File: src/rtl/fb_pkg.sv
// Shared definitions for the double-buffered frame store: default buffer bases
// and the swap-handshake state encoding.
package fb_pkg;

    localparam int unsigned DEF_ADDR_W   = 32;
    localparam logic [31:0] DEF_FB0_BASE = 32'h1000_0000;
    localparam logic [31:0] DEF_FB1_BASE = 32'h1040_0000;

    typedef enum logic [1:0] {
        IDLE,
        WAIT_VS,
        ACK,
        HOLD
    } swap_state_t;

endpackage

File: src/rtl/fb_swap_responder_sync_edge.sv
// Multi-flop synchronizer for an asynchronous level plus a registered
// one-cycle rising-edge pulse.
module sync_edge #(
    parameter int unsigned STAGES = 2
) (
    input  logic clock,
    input  logic reset,
    input  logic din,
    output logic pulse
);

    logic [STAGES-1:0] sync_q;
    logic              last_q;

    // Pulse is registered so downstream logic sees a clean flop output;
    // it rises STAGES cycles after the first edge that samples din=1.
    always_ff @(posedge clock) begin
        if (reset) begin
            sync_q <= '0;
            last_q <= 1'b0;
            pulse  <= 1'b0;
        end else begin
            sync_q <= {sync_q[STAGES-2:0], din};
            last_q <= sync_q[STAGES-1];
            pulse  <= sync_q[STAGES-1] & ~last_q;
        end
    end

endmodule

File: src/rtl/fb_swap_responder.sv
// Responder side of the swap/swap_ack handshake: defers a buffer swap to the
// next display vblank edge, flips front/back selection and acknowledges once.
module fb_swap_responder
    import fb_pkg::*;
#(
    parameter int unsigned        ADDR_W      = DEF_ADDR_W,
    parameter logic [ADDR_W-1:0]  FB0_BASE    = DEF_FB0_BASE,
    parameter logic [ADDR_W-1:0]  FB1_BASE    = DEF_FB1_BASE,
    parameter int unsigned        SYNC_STAGES = 2,
    parameter int unsigned        CNT_W       = 16
) (
    input  logic              clock,
    input  logic              reset,
    input  logic              swap,
    output logic              swap_ack,
    input  logic              vsync,
    output logic              front_sel,
    output logic [ADDR_W-1:0] front_base,
    output logic [ADDR_W-1:0] back_base,
    output logic              flip,
    output logic              pending,
    output logic [CNT_W-1:0]  frame_count,
    output logic [CNT_W-1:0]  repeat_count
);

    swap_state_t state_q, state_d;
    logic        vs_edge;

    sync_edge #(
        .STAGES(SYNC_STAGES)
    ) u_vsync_edge (
        .clock(clock),
        .reset(reset),
        .din  (vsync),
        .pulse(vs_edge)
    );

    always_comb begin
        state_d = state_q;
        case (state_q)
            IDLE: begin
                if (swap && vs_edge)  state_d = ACK;
                else if (swap)        state_d = WAIT_VS;
            end
            WAIT_VS: begin
                // A withdrawn request wins over a coincident vblank edge.
                if (!swap)            state_d = IDLE;
                else if (vs_edge)     state_d = ACK;
            end
            ACK:                      state_d = HOLD;
            HOLD: begin
                if (!swap)            state_d = IDLE;
            end
            default:                  state_d = IDLE;
        endcase
    end

    always_ff @(posedge clock) begin
        if (reset) begin
            state_q      <= IDLE;
            swap_ack     <= 1'b0;
            flip         <= 1'b0;
            pending      <= 1'b0;
            front_sel    <= 1'b0;
            frame_count  <= '0;
            repeat_count <= '0;
        end else begin
            state_q  <= state_d;
            swap_ack <= (state_d == ACK);
            flip     <= (state_d == ACK);
            pending  <= (state_d == WAIT_VS);
            if (state_d == ACK) front_sel <= ~front_sel;
            if (vs_edge) begin
                frame_count <= frame_count + CNT_W'(1);
                if (state_d != ACK && repeat_count != '1)
                    repeat_count <= repeat_count + CNT_W'(1);
            end
        end
    end

    assign front_base = front_sel ? FB1_BASE : FB0_BASE;
    assign back_base  = front_sel ? FB0_BASE : FB1_BASE;

endmodule

File: config.mk
export PLATFORM = ihp-sg13g2
export DESIGN_NAME = fb_swap_responder
export DESIGN_NICKNAME = d
export VERILOG_FILES = /design/src/rtl/fb_pkg.sv /design/src/rtl/fb_swap_responder_sync_edge.sv /design/src/rtl/fb_swap_responder.sv
export SDC_FILE = /design/constraint.sdc
export NUM_CORES = 1
export LEC_CHECK = 0
export ABC_CLOCK_PERIOD_IN_PS = 2510
export BUFFER_PORTS_ARGS = -buffer_cell sg13g2_buf_2
export CAP_MARGIN = 20
export CELL_PAD_IN_SITES_DETAIL_PLACEMENT = 2
export CELL_PAD_IN_SITES_GLOBAL_PLACEMENT = 2
export CORE_UTILIZATION = 33
export CTS_BUF_LIST = sg13g2_buf_2
export DETAILED_ROUTE_END_ITERATION = 8
export GPL_ROUTABILITY_DRIVEN = 0
export PLACE_DENSITY_LB_ADDON = 0.1
export SLEW_MARGIN = 20
export SYNTH_ARGS = -nofsm -noshare
export SYNTH_HDL_FRONTEND = slang
export SYNTH_SLANG_ARGS = --single-unit
File: constraint.sdc
create_clock -name clock -period 2.51 [get_ports clock]
set_input_delay 0.502 -clock clock [delete_from_list [all_inputs] [get_ports clock]]
set_output_delay 0.502 -clock clock [all_outputs]
set_load 0.02 [all_outputs]
**Yosys cells after proc, flatten, opt, wreduce, memory -nomap -nowiden**

Cells that the tools add are included.

- Mux-type cells: 8
- Reduce and logical (&&, ||, !) cells: 4
- Add/sub/neg operators: 2
- Eq/ne operators: 7
- Bitwise operators: 3

Operators by type and width:

| operator | number |
|---|---|
| $mux W23 | 2 |
| $add A16 B1 Y16 const B | 2 |
| $ne A16 B16 Y1 const B | 1 |
| $mux W2 | 5 |
| $pmux W2 S4 | 1 |
| $eq A2 B2 Y1 const B | 3 |
| $eq A2 B1 Y1 const B | 2 |
| $logic_and A1 B1 Y1 | 2 |
| $logic_not A2 Y1 | 1 |
| $ne A2 B2 Y1 const B | 1 |
| $not A1 Y1 | 2 |
| $reduce_and A2 Y1 | 1 |
| $and A1 B1 Y1 | 1 |

- Register bits: 41
- Input bits: 4
- Output and inout port bits: 100

**Longest topological paths before layout**

Gate-level depths: netlist (run 1).

- Depth after elaboration: 6
- Depth in mapped cells: 5
- Gate-level depth less buffers: 4

**Modules after synthesis**

A second synthesis (run 1) with hierarchy kept.

- Cells, all modules: 274
- Area total of the unflattened synthesis: 4140.5 um^2

Modules (own cells, without submodules):

| module | times used | area an instance (um^2) | cells each |
|---|---|---|---|
| fb_swap_responder | 1 | 3897.3 | 265 |
| sync_edge | 1 | 243.1 | 9 |

**Least setup slack after synthesis (run 1)**

Ideal clock, no wire load.

- Path type: input to register
- Start point: input port swap
- End point: register repeat_count[12]
- Required time: 2.388 ns
- Setup slack: 1.256 ns
- Path buffers: 0
- Arrival: 1.132 ns
- Cell stages on the path: 4
- Cell sequence: nand2b_2 nand3_1 nor4_2 mux2_1

- Cells in the longest elaborated chain, start to end: 6
- Elaborated cells between the ends (all ways): 9
- Those cells by class: eq/ne (1); mux (5); reduce/logical (3)

Ends and longest elaborated chain:

| what | RTL line | source |
|---|---|---|
| start, declared | fb_swap_responder.sv:14 | `input logic swap,` |
| $mux W2 or $logic_and A1 B1 Y1 (tied branches) | fb_swap_responder.sv:43, fb_swap_responder.sv:42 |  |
| $mux W2 | fb_swap_responder.sv:42 | `if (swap && vs_edge) state_d = ACK;` |
| $pmux W2 S4 (*) | fb_swap_responder.sv:40 | `case (state_q)` |
| $ne A2 B2 Y1 (*) | fb_swap_responder.sv:75 | `if (state_d != ACK && repeat_count != '1)` |
| $logic_and A1 B1 Y1 (*) | fb_swap_responder.sv:75 |  |
| $reduce_and A2 Y1 (no source line) (*) | -- |  |
| end signal, assigned | fb_swap_responder.sv:76 | `repeat_count <= repeat_count + CNT_W'(1);` |
| end, declared | fb_swap_responder.sv:23 | `output logic [CNT_W-1:0] repeat_count` |

Mark *: on every way between the ends. The rest lies on a longest branch, timed or not.
A chain may end at the register's enable or synchronous reset.

**Final worst setup path (run 1)**

- Start point: register repeat_count[11]
- End point: register repeat_count[0]

- Cells in the longest elaborated chain, start to end: 3

Ends and longest elaborated chain:

| what | RTL line |
|---|---|
| $ne A16 B16 Y1 | fb_swap_responder.sv:75 |
| $logic_and A1 B1 Y1 | fb_swap_responder.sv:75 |
| $reduce_and A2 Y1 (no source line) | -- |

No other way between the ends.

==> results of run 1 <==
==> power breakdown <==
part	internal [mW]	total, mW	switching [mW]
Sequential	0.881	0.884	0.00214
Combinational	0.00824	0.0707	0.0624
Clock	0.0794	0.237	0.157
==> cells by family (layout without fill, tap and decap cells) <==
kind of cell,after synthesis,count (layout),synth area share
compound gates,32,32,0.07457
xor+xnor,15,15,0.05326
buf+inv,85,79,0.1456
flops,41,41,0.4913
mux,2,2,0.008877
other cells,2,103,0.003551
simple gates,94,94,0.2228
==> synth_stat cells (all sizes together) <==
master	count	area share
mux2	2	0.0089
nand2	8	0.014
nor4	8	0.027
and2	4	0.0089
nor2	21	0.037
tielo	1	0.0018
nand3	10	0.022
and4	4	0.015
nand3b	2	0.0062
nand4	11	0.029
or3	3	0.0093
buf	73	0.13
and3	2	0.0062
xnor2	10	0.036
dfrbpq	41	0.49
a21oi	16	0.036
inv	12	0.016
tiehi	1	0.0018
o21ai	13	0.029
nor2b	6	0.013
a221oi	2	0.0071
a21o	1	0.0031
xor2	5	0.018
nor3	12	0.027
nand2b	3	0.0080
==> per-stage QoR <==
step | setup slack (ns) | total power, mW | utilization | instances | hold slack [ns]
2_1_floorplan | 1.256 | 0.9757 | - | 372 | 0.2144
4_1_cts | 1.194 | 1.200 | 0.3995 | 366 | 0.2448
3_5_place_dp | 1.121 | 0.9676 | 0.3896 | 350 | 0.2254
5_1_grt | 1.051 | 1.242 | 0.3995 | 366 | 0.2571
6_report | 1.191 | 1.192 | 0.3995 | 366 | 0.2400
3_3_place_gp | 1.141 | 0.9668 | 0.3896 | 350 | 0.2184
==> final timing paths <==
| path | startpoint | depth (start not counted) | to |
|---|---|---|---|
| setup / recovery | repeat_count[11]$_SDFFE_PP0P_ | 4 | repeat_count[0]$_SDFFE_PP0P_ |
| hold / removal | u_vsync_edge.last_q$_SDFF_PP0_ | 1 | u_vsync_edge.pulse$_SDFF_PP0_ |
| setup reg to reg | repeat_count[11]$_SDFFE_PP0P_ | 4 | repeat_count[0]$_SDFFE_PP0P_ |
| hold reg to reg | u_vsync_edge.last_q$_SDFF_PP0_ | 1 | u_vsync_edge.pulse$_SDFF_PP0_ |
==> sequential cells by signal, summed over array words and instances, names as in the netlist <==
name / count
repeat_count: 16
pending: 1
u_vsync_edge.last_q: 1
u_vsync_edge.pulse: 1
state_q: 2
flip: 1
u_vsync_edge.sync_q: 2
front_sel: 1
frame_count: 16
==> layout make-up <==
class                           count  area (µm²)  share of cell area
Sequential cell                    41        2009              0.4137
Multi-Input combinational cell    143        1470              0.3027
Tie cell                          103       747.5              0.1540
Timing Repair Buffer               51       444.5             0.09155
Clock buffer                        9       81.65             0.01682
Inverter                           12       65.32             0.01345
Clock inverter                      7       38.10            0.007848
==> critical path, cell delays in order, from the launching register on <==
cell	delay [ns]
sg13g2_dfrbpq_1	0.28
sg13g2_nand4_1	0.32
sg13g2_nor4_2	0.33
sg13g2_a21oi_1	0.13
sg13g2_nor3_1	0.12
==> layer usage <==
layer	share of wire	wire length (µm)	up-vias	track usage
Metal1	-	-	963	-
Metal3	0.39	3416	2	0.07823
Metal2	0.61	5399	745	0.1609
Metal5	0	0	-	0
Metal4	0.00091	8	0	0
==> flow_metrics.py, run 1 <==
metrics = {
    "run_status": {
        "status": "finished, final reports clean",
    },
    "pwr": {
        "leakage_nw": 453.5,
        "ir_worst_vdd_uv": 1785,
        "power-per-cell-area_nw_per_um2": 245.4,
    },
    "flow_run": {
        "maxCapViolCount": 0,
    },
    "clock_tree": {
        "clock_sinks": 41,
        "cts.reportedPaths.clkPinSlew_ns": 0.07,
        "clock_path_buffers": 2,
        "cts_root_buffer": "sg13g2_buf_2",
        "post_cts.repair.setup_buffers": 0,
        "hold_buffers": 0,
        "number_of_buffers_added_by_the_clock_tree_synthesis_step": 9,
        "insertion_delay_ns": 0.26,
        "cts-htree-levels": 3,
        "tritoncts": "built",
        "post_cts.resized_instances": 0,
    },
    "setup_path": {
        "ff2ff_setup_slack_ns": 1.19,
        "cp.arrival_ns": 1.45,
        "path_class": "flop to flop",
        "worst_ep_required_time_ns": 2.64,
        "cp-start-kind": "flop",
        "critical_path_peak_fanout": 7,
        "cp-end-kind": "flop",
    },
    "timing": {
        "final.min_clock_period_ns": 1.319,
        "max_clock_freq_ghz": 0.7579,
        "rsz0062_at_grt": "false",
        "worst_slew_pin_slew_ns": 0.3488,
        "setup_total_negative_slack_ns": 0,
        "slew_limit_headroom": 0.8609,
        "finalCritPeriodShare": 0.5256,
        "drv_slew": 0,
        "fin_worst_skew_ns": 0.009728,
        "final_hold_viol_count": 0,
        "setup-violations-final": 0,
        "drv_fanout": 0,
    },
    "global_route": {
        "global_route_wire_length_before_repair_um": 13560,
        "pin_count_of_the_biggest_net_entering_global_routing": 9,
        "grt_overflow_total": 0,
        "grtUsageTotal": 0.05716,
        "antenna_found_initial": 0,
        "via_count_of_the_first_global_routing_pass": 1939,
    },
    "layout": {
        "fill_cells": 861,
        "finish.instance_area_um2": 4855,
        "area.growth.synth_to_final_pct": 18.77,
        "ant_diodes": 0,
        "layout_commonest_cell": "sg13g2_tielo",
        "most-common-layout-cells": "sg13g2_tielo, sg13g2_buf_2, sg13g2_tiehi",
        "drive_gt1_frac": 0.1475,
        "finalNetCount": 365,
    },
    "drt": {
        "dr.first_iter.drc_count": 91,
        "drt_pass1_iterations": 4,
        "finalWirelength_um": 8824,
        "detail_route.vias_per_cell": 4.672,
        "drc": 0,
        "route.antenna.remaining_nets": 0,
        "average_wire_per_standard_cell_um": 24.11,
        "via_count": 1710,
    },
    "floorplanning": {
        "floorplan_core_area_um2": 12150,
        "initial_core_util": 0.3363,
        "ports": 104,
        "die_height_um": 146.3,
        "die-area_um2": 21400,
        "die_width_um": 146.3,
        "placementRows": 29,
        "taps": 0,
    },
    "yosys": {
        "synth-seq-cells": 41,
        "post_synth_inst_count": 271,
        "synth.cell_area_um2": 4088,
        "warnings_synthesis": 1,
        "synthDistinctLibCells": 28,
        "synth_sequential_area_ratio": 0.4913,
        "syn_avg_cell_area_um2": 15.08,
    },
    "placed_design": {
        "place.port_buffers": 41,
        "placed_cell_area_um2": 4736,
        "post-dp-hpwl_um": 7162,
    },
    "hold_path": {
        "holdCritPathClass": "flop to flop",
    },
}
No activity file was read; power rests on OpenSTA's default activity.
==> run 2: changes to the inputs <==
--- a/config.mk
+++ b/config.mk
@@ -5,12 +5,13 @@
 export SDC_FILE = /design/constraint.sdc
 export NUM_CORES = 1
 export LEC_CHECK = 0
-export ABC_CLOCK_PERIOD_IN_PS = 2510
+export ABC_AREA = 1
+export ABC_CLOCK_PERIOD_IN_PS = 1100
 export BUFFER_PORTS_ARGS = -buffer_cell sg13g2_buf_2
 export CAP_MARGIN = 20
 export CELL_PAD_IN_SITES_DETAIL_PLACEMENT = 2
 export CELL_PAD_IN_SITES_GLOBAL_PLACEMENT = 2
-export CORE_UTILIZATION = 33
+export CORE_UTILIZATION = 27
 export CTS_BUF_LIST = sg13g2_buf_2
 export DETAILED_ROUTE_END_ITERATION = 8
 export GPL_ROUTABILITY_DRIVEN = 0
==> constraint.sdc (replaced) <==
create_clock -name clock -period 1.1 [get_ports clock]
set_input_delay 0.22 -clock clock [delete_from_list [all_inputs] [get_ports clock]]
set_output_delay 0.22 -clock clock [all_outputs]
set_load 0.02 [all_outputs]
==> flow_metrics.py, run 2 <==
metrics = {
    "yosys": {
        "postSynth.topFlopCell": "sg13g2_dfrbpq_1",
        "yosys.area.top_type": "sg13g2_dfrbpq_1",
        "synthMostInstantiatedCell": "sg13g2_buf_1",
        "synth_sequential_area_ratio": 0.4922,
        "synth-seq-cells": 41,
        "synth.cell_area_um2": 4081,
        "synthDistinctLibCells": 24,
        "synth.top_cells.by_area": "sg13g2_dfrbpq_1, sg13g2_buf_1, sg13g2_nor2_1, sg13g2_nor3_1, sg13g2_nand2_1",
        "post_synth_inst_count": 293,
        "synth_top_area_frac": 0.4922,
        "synth_common_cells": "sg13g2_buf_1, sg13g2_nor2_1, sg13g2_dfrbpq_1",
        "warnings_synthesis": 1,
        "syn_avg_cell_area_um2": 13.93,
    },
    "drt": {
        "drt_pass1_iterations": 4,
        "detail_route.vias_per_cell": 4.330,
        "dr_wl_metal3_um": 4058,
        "average_wire_per_standard_cell_um": 21.47,
        "route.antenna.remaining_nets": 0,
        "wl_metal2_um": 5639,
        "metal4WireLength_um": 48,
        "dr.first_iter.drc_count": 55,
        "drc": 0,
        "via_count": 1966,
        "finalWirelength_um": 9746,
    },
    "setup_path": {
        "cp-end-kind": "flop",
        "critical_path.slowest_cell": "sg13g2_dfrbpq_2",
        "worst_ep_required_time_ns": 1.26,
        "delay_of_the_slowest_cell_on_the_worst_path_ns": 0.21,
        "path_class": "flop to flop",
        "cp.arrival_ns": 1.73,
        "timing.critical_path.cells": "nand2_2 > nor3_2 > buf_1 > buf_1 > buf_1 > buf_1 > buf_1 > buf_1 > buf_1 > buf_1 > buf_2 > nand2_2 > nor2_1 > xnor2_1 > nand3_1 > nand2_1 > nor2_1",
        "crit_top_cell": "sg13g2_buf_1",
        "ff2ff_setup_slack_ns": -0.47,
        "cp-start-kind": "flop",
        "critical_path_peak_fanout": 3,
    },
    "clock_tree": {
        "cts-htree-levels": 3,
        "hold_buffers": 0,
        "insertion_delay_ns": 0.26,
        "cts.reportedPaths.clkPinSlew_ns": 0.08,
        "cts_root_buffer": "sg13g2_buf_2",
        "tritoncts": "built",
        "clock_path_buffers": 2,
        "clock_sinks": 41,
        "number_of_buffers_added_by_the_clock_tree_synthesis_step": 9,
    },
    "pwr": {
        "swShare": 0.1992,
        "leakage_nw": 574.3,
        "internal_power_mw": 2.258,
        "power.switching_uw": 562.0,
        "share_seq_of_total_power": 0.720,
        "power-per-cell-area_nw_per_um2": 497.2,
        "finalPower_mw": 2.821,
        "power.share.combinational": 0.083,
        "clock_power_share": 0.197,
        "ir_worst_vdd_uv": 3508,
    },
    "placed_design": {
        "post-dp-hpwl_um": 7715,
        "post-place-ws_ns": -0.4563,
        "place.port_buffers": 41,
        "placed_cell_area_um2": 5142,
        "dpl.cell_count": 420,
    },
    "layout": {
        "largest_registers": "frame_count: 16 flops, repeat_count: 16 flops",
        "fill_cells": 1069,
        "layout_commonest_cell": "sg13g2_tielo",
        "drive_gt1_frac": 0.2687,
        "area_occupied_by_registers_um2": 2021,
        "post-route-util": 0.3832,
        "multi_input_area_um2": 1549,
        "finalNetCount": 453,
        "fin_cells": 454,
        "finish.instance_area_um2": 5674,
        "most-common-layout-cells": "sg13g2_tielo, sg13g2_buf_1, sg13g2_buf_2",
        "area.growth.synth_to_final_pct": 39.04,
        "ant_diodes": 0,
    },
    "floorplanning": {
        "die_height_um": 157.9,
        "placementRows": 32,
        "die_width_um": 157.9,
        "taps": 0,
        "ports": 104,
        "initial_core_util": 0.2756,
        "die-area_um2": 24940,
        "floorplan_core_area_um2": 14810,
    },
    "global_route": {
        "grt_overflow_total": 0,
        "grtUsageTotal": 0.05291,
        "global_route_wire_length_before_repair_um": 14760,
        "pin_count_of_the_biggest_net_entering_global_routing": 9,
        "antenna_found_initial": 0,
        "via_count_of_the_first_global_routing_pass": 2239,
    },
    "timing": {
        "drv_fanout": 0,
        "worst_slew_pin_slew_ns": 0.1964,
        "slew_limit_headroom": 0.9217,
        "max_clock_freq_ghz": 0.6371,
        "final_hold_viol_count": 0,
        "drv_slew": 0,
        "finalCritPeriodShare": 1.427,
        "final.min_clock_period_ns": 1.570,
        "setup-violations-final": 23,
        "rsz0062_at_grt": "true",
        "fin_worst_skew_ns": 0.01536,
        "post-route-worst-setup-slack_ns": -0.4696,
    },
    "run_status": {
        "violations": "setup timing",
        "status": "finished, violations left",
    },
    "flow_run": {
        "maxCapViolCount": 0,
    },
    "hold_path": {
        "holdCritPathClass": "primary input to flop",
    },
}
run 2: cell count changes after synthesis, moves of 7 or more:
cell,change
sg13g2_nand2_1,+18
sg13g2_nand3_1,+10
sg13g2_nor2_1,+25
sg13g2_nor3_1,+9
sg13g2_inv_1,+10
sg13g2_a21oi_1,-7
sg13g2_o21ai_1,-8
sg13g2_nand4_1,-8
run 2: path summary, 6_finish.rpt:
check / from / to / cells after the start
setup reg to reg: repeat_count[1]$_SDFFE_PP0P_ / repeat_count[6]$_SDFFE_PP0P_ / 17
hold reg to reg: u_vsync_edge.last_q$_SDFF_PP0_ / u_vsync_edge.pulse$_SDFF_PP0_ / 1
hold / removal: vsync / u_vsync_edge.sync_q[0]$_SDFF_PP0_ / 2
setup / recovery: repeat_count[1]$_SDFFE_PP0P_ / repeat_count[6]$_SDFFE_PP0P_ / 17
run 2: metal layers:
| layer | up-vias | global-route usage | share of wire |
|---|---|---|---|
| Metal4 | 0 | 0 | 0.0049 |
| Metal2 | 848 | 0.1354 | 0.58 |
| Metal1 | 1110 | - | - |
| Metal5 | - | 0 | 0 |
| Metal3 | 8 | 0.08213 | 0.42 |
run 2: timing repair:
action                                  4_1_cts  5_1_grt
setup buffers                                18        8
pin swaps                                    11       15
endpoints found under the setup margin       24       27
gates cloned                                  0        0
endpoints found under the hold margin         0        0
resized for setup                            28       30
run 2: worst max-delay path, delay by kind of cell (launching register included):
| kind | cells | cell delay (ns) |
|---|---|---|
| and+or+nand+nor | 7 | 0.48 |
| buffers and inverters | 9 | 0.67 |
| xor gates and xnor gates | 1 | 0.10 |
| DFF | 1 | 0.21 |
run 2: final cells by class:
class / count / share of cell area
flip-flops and latches: 41 / 0.3563
clock inverters: 7 / 0.006716
clock buffers: 9 / 0.01439
inverters: 23 / 0.02654
tie cells: 103 / 0.1318
multi-input cells: 156 / 0.2731
repair buffers: 115 / 0.1912
run 2: power by group through the flow:
stage               registers (mW)  logic, mW  clock network [mW]
detailed placement            2.08      0.213                   0
global placement              2.08      0.211                   0
floorplan                     2.09      0.189                   0
global route                  2.02      0.261               0.677
CTS                           2.03      0.219               0.598
finish                        2.03      0.234               0.555
run 2: cell families after synthesis:
logic type / synth area share
simple gates: 0.2677
buf+inv: 0.1663
flops: 0.4922
compound gates: 0.03112
xor+xnor: 0.03913
other cells: 0.003557
run 2: per-stage QoR:
| stage | setup TNS [ns] | hold WS, ns |
|---|---|---|
| 2_1_floorplan | -9.487 | 0.2220 |
| 3_3_place_gp | -6.709 | 0.2301 |
| 3_5_place_dp | -8.923 | 0.2363 |
| 4_1_cts | -8.251 | 0.08342 |
| 5_1_grt | -12.60 | 0.05290 |
| 6_report | -8.727 | 0.1030 |
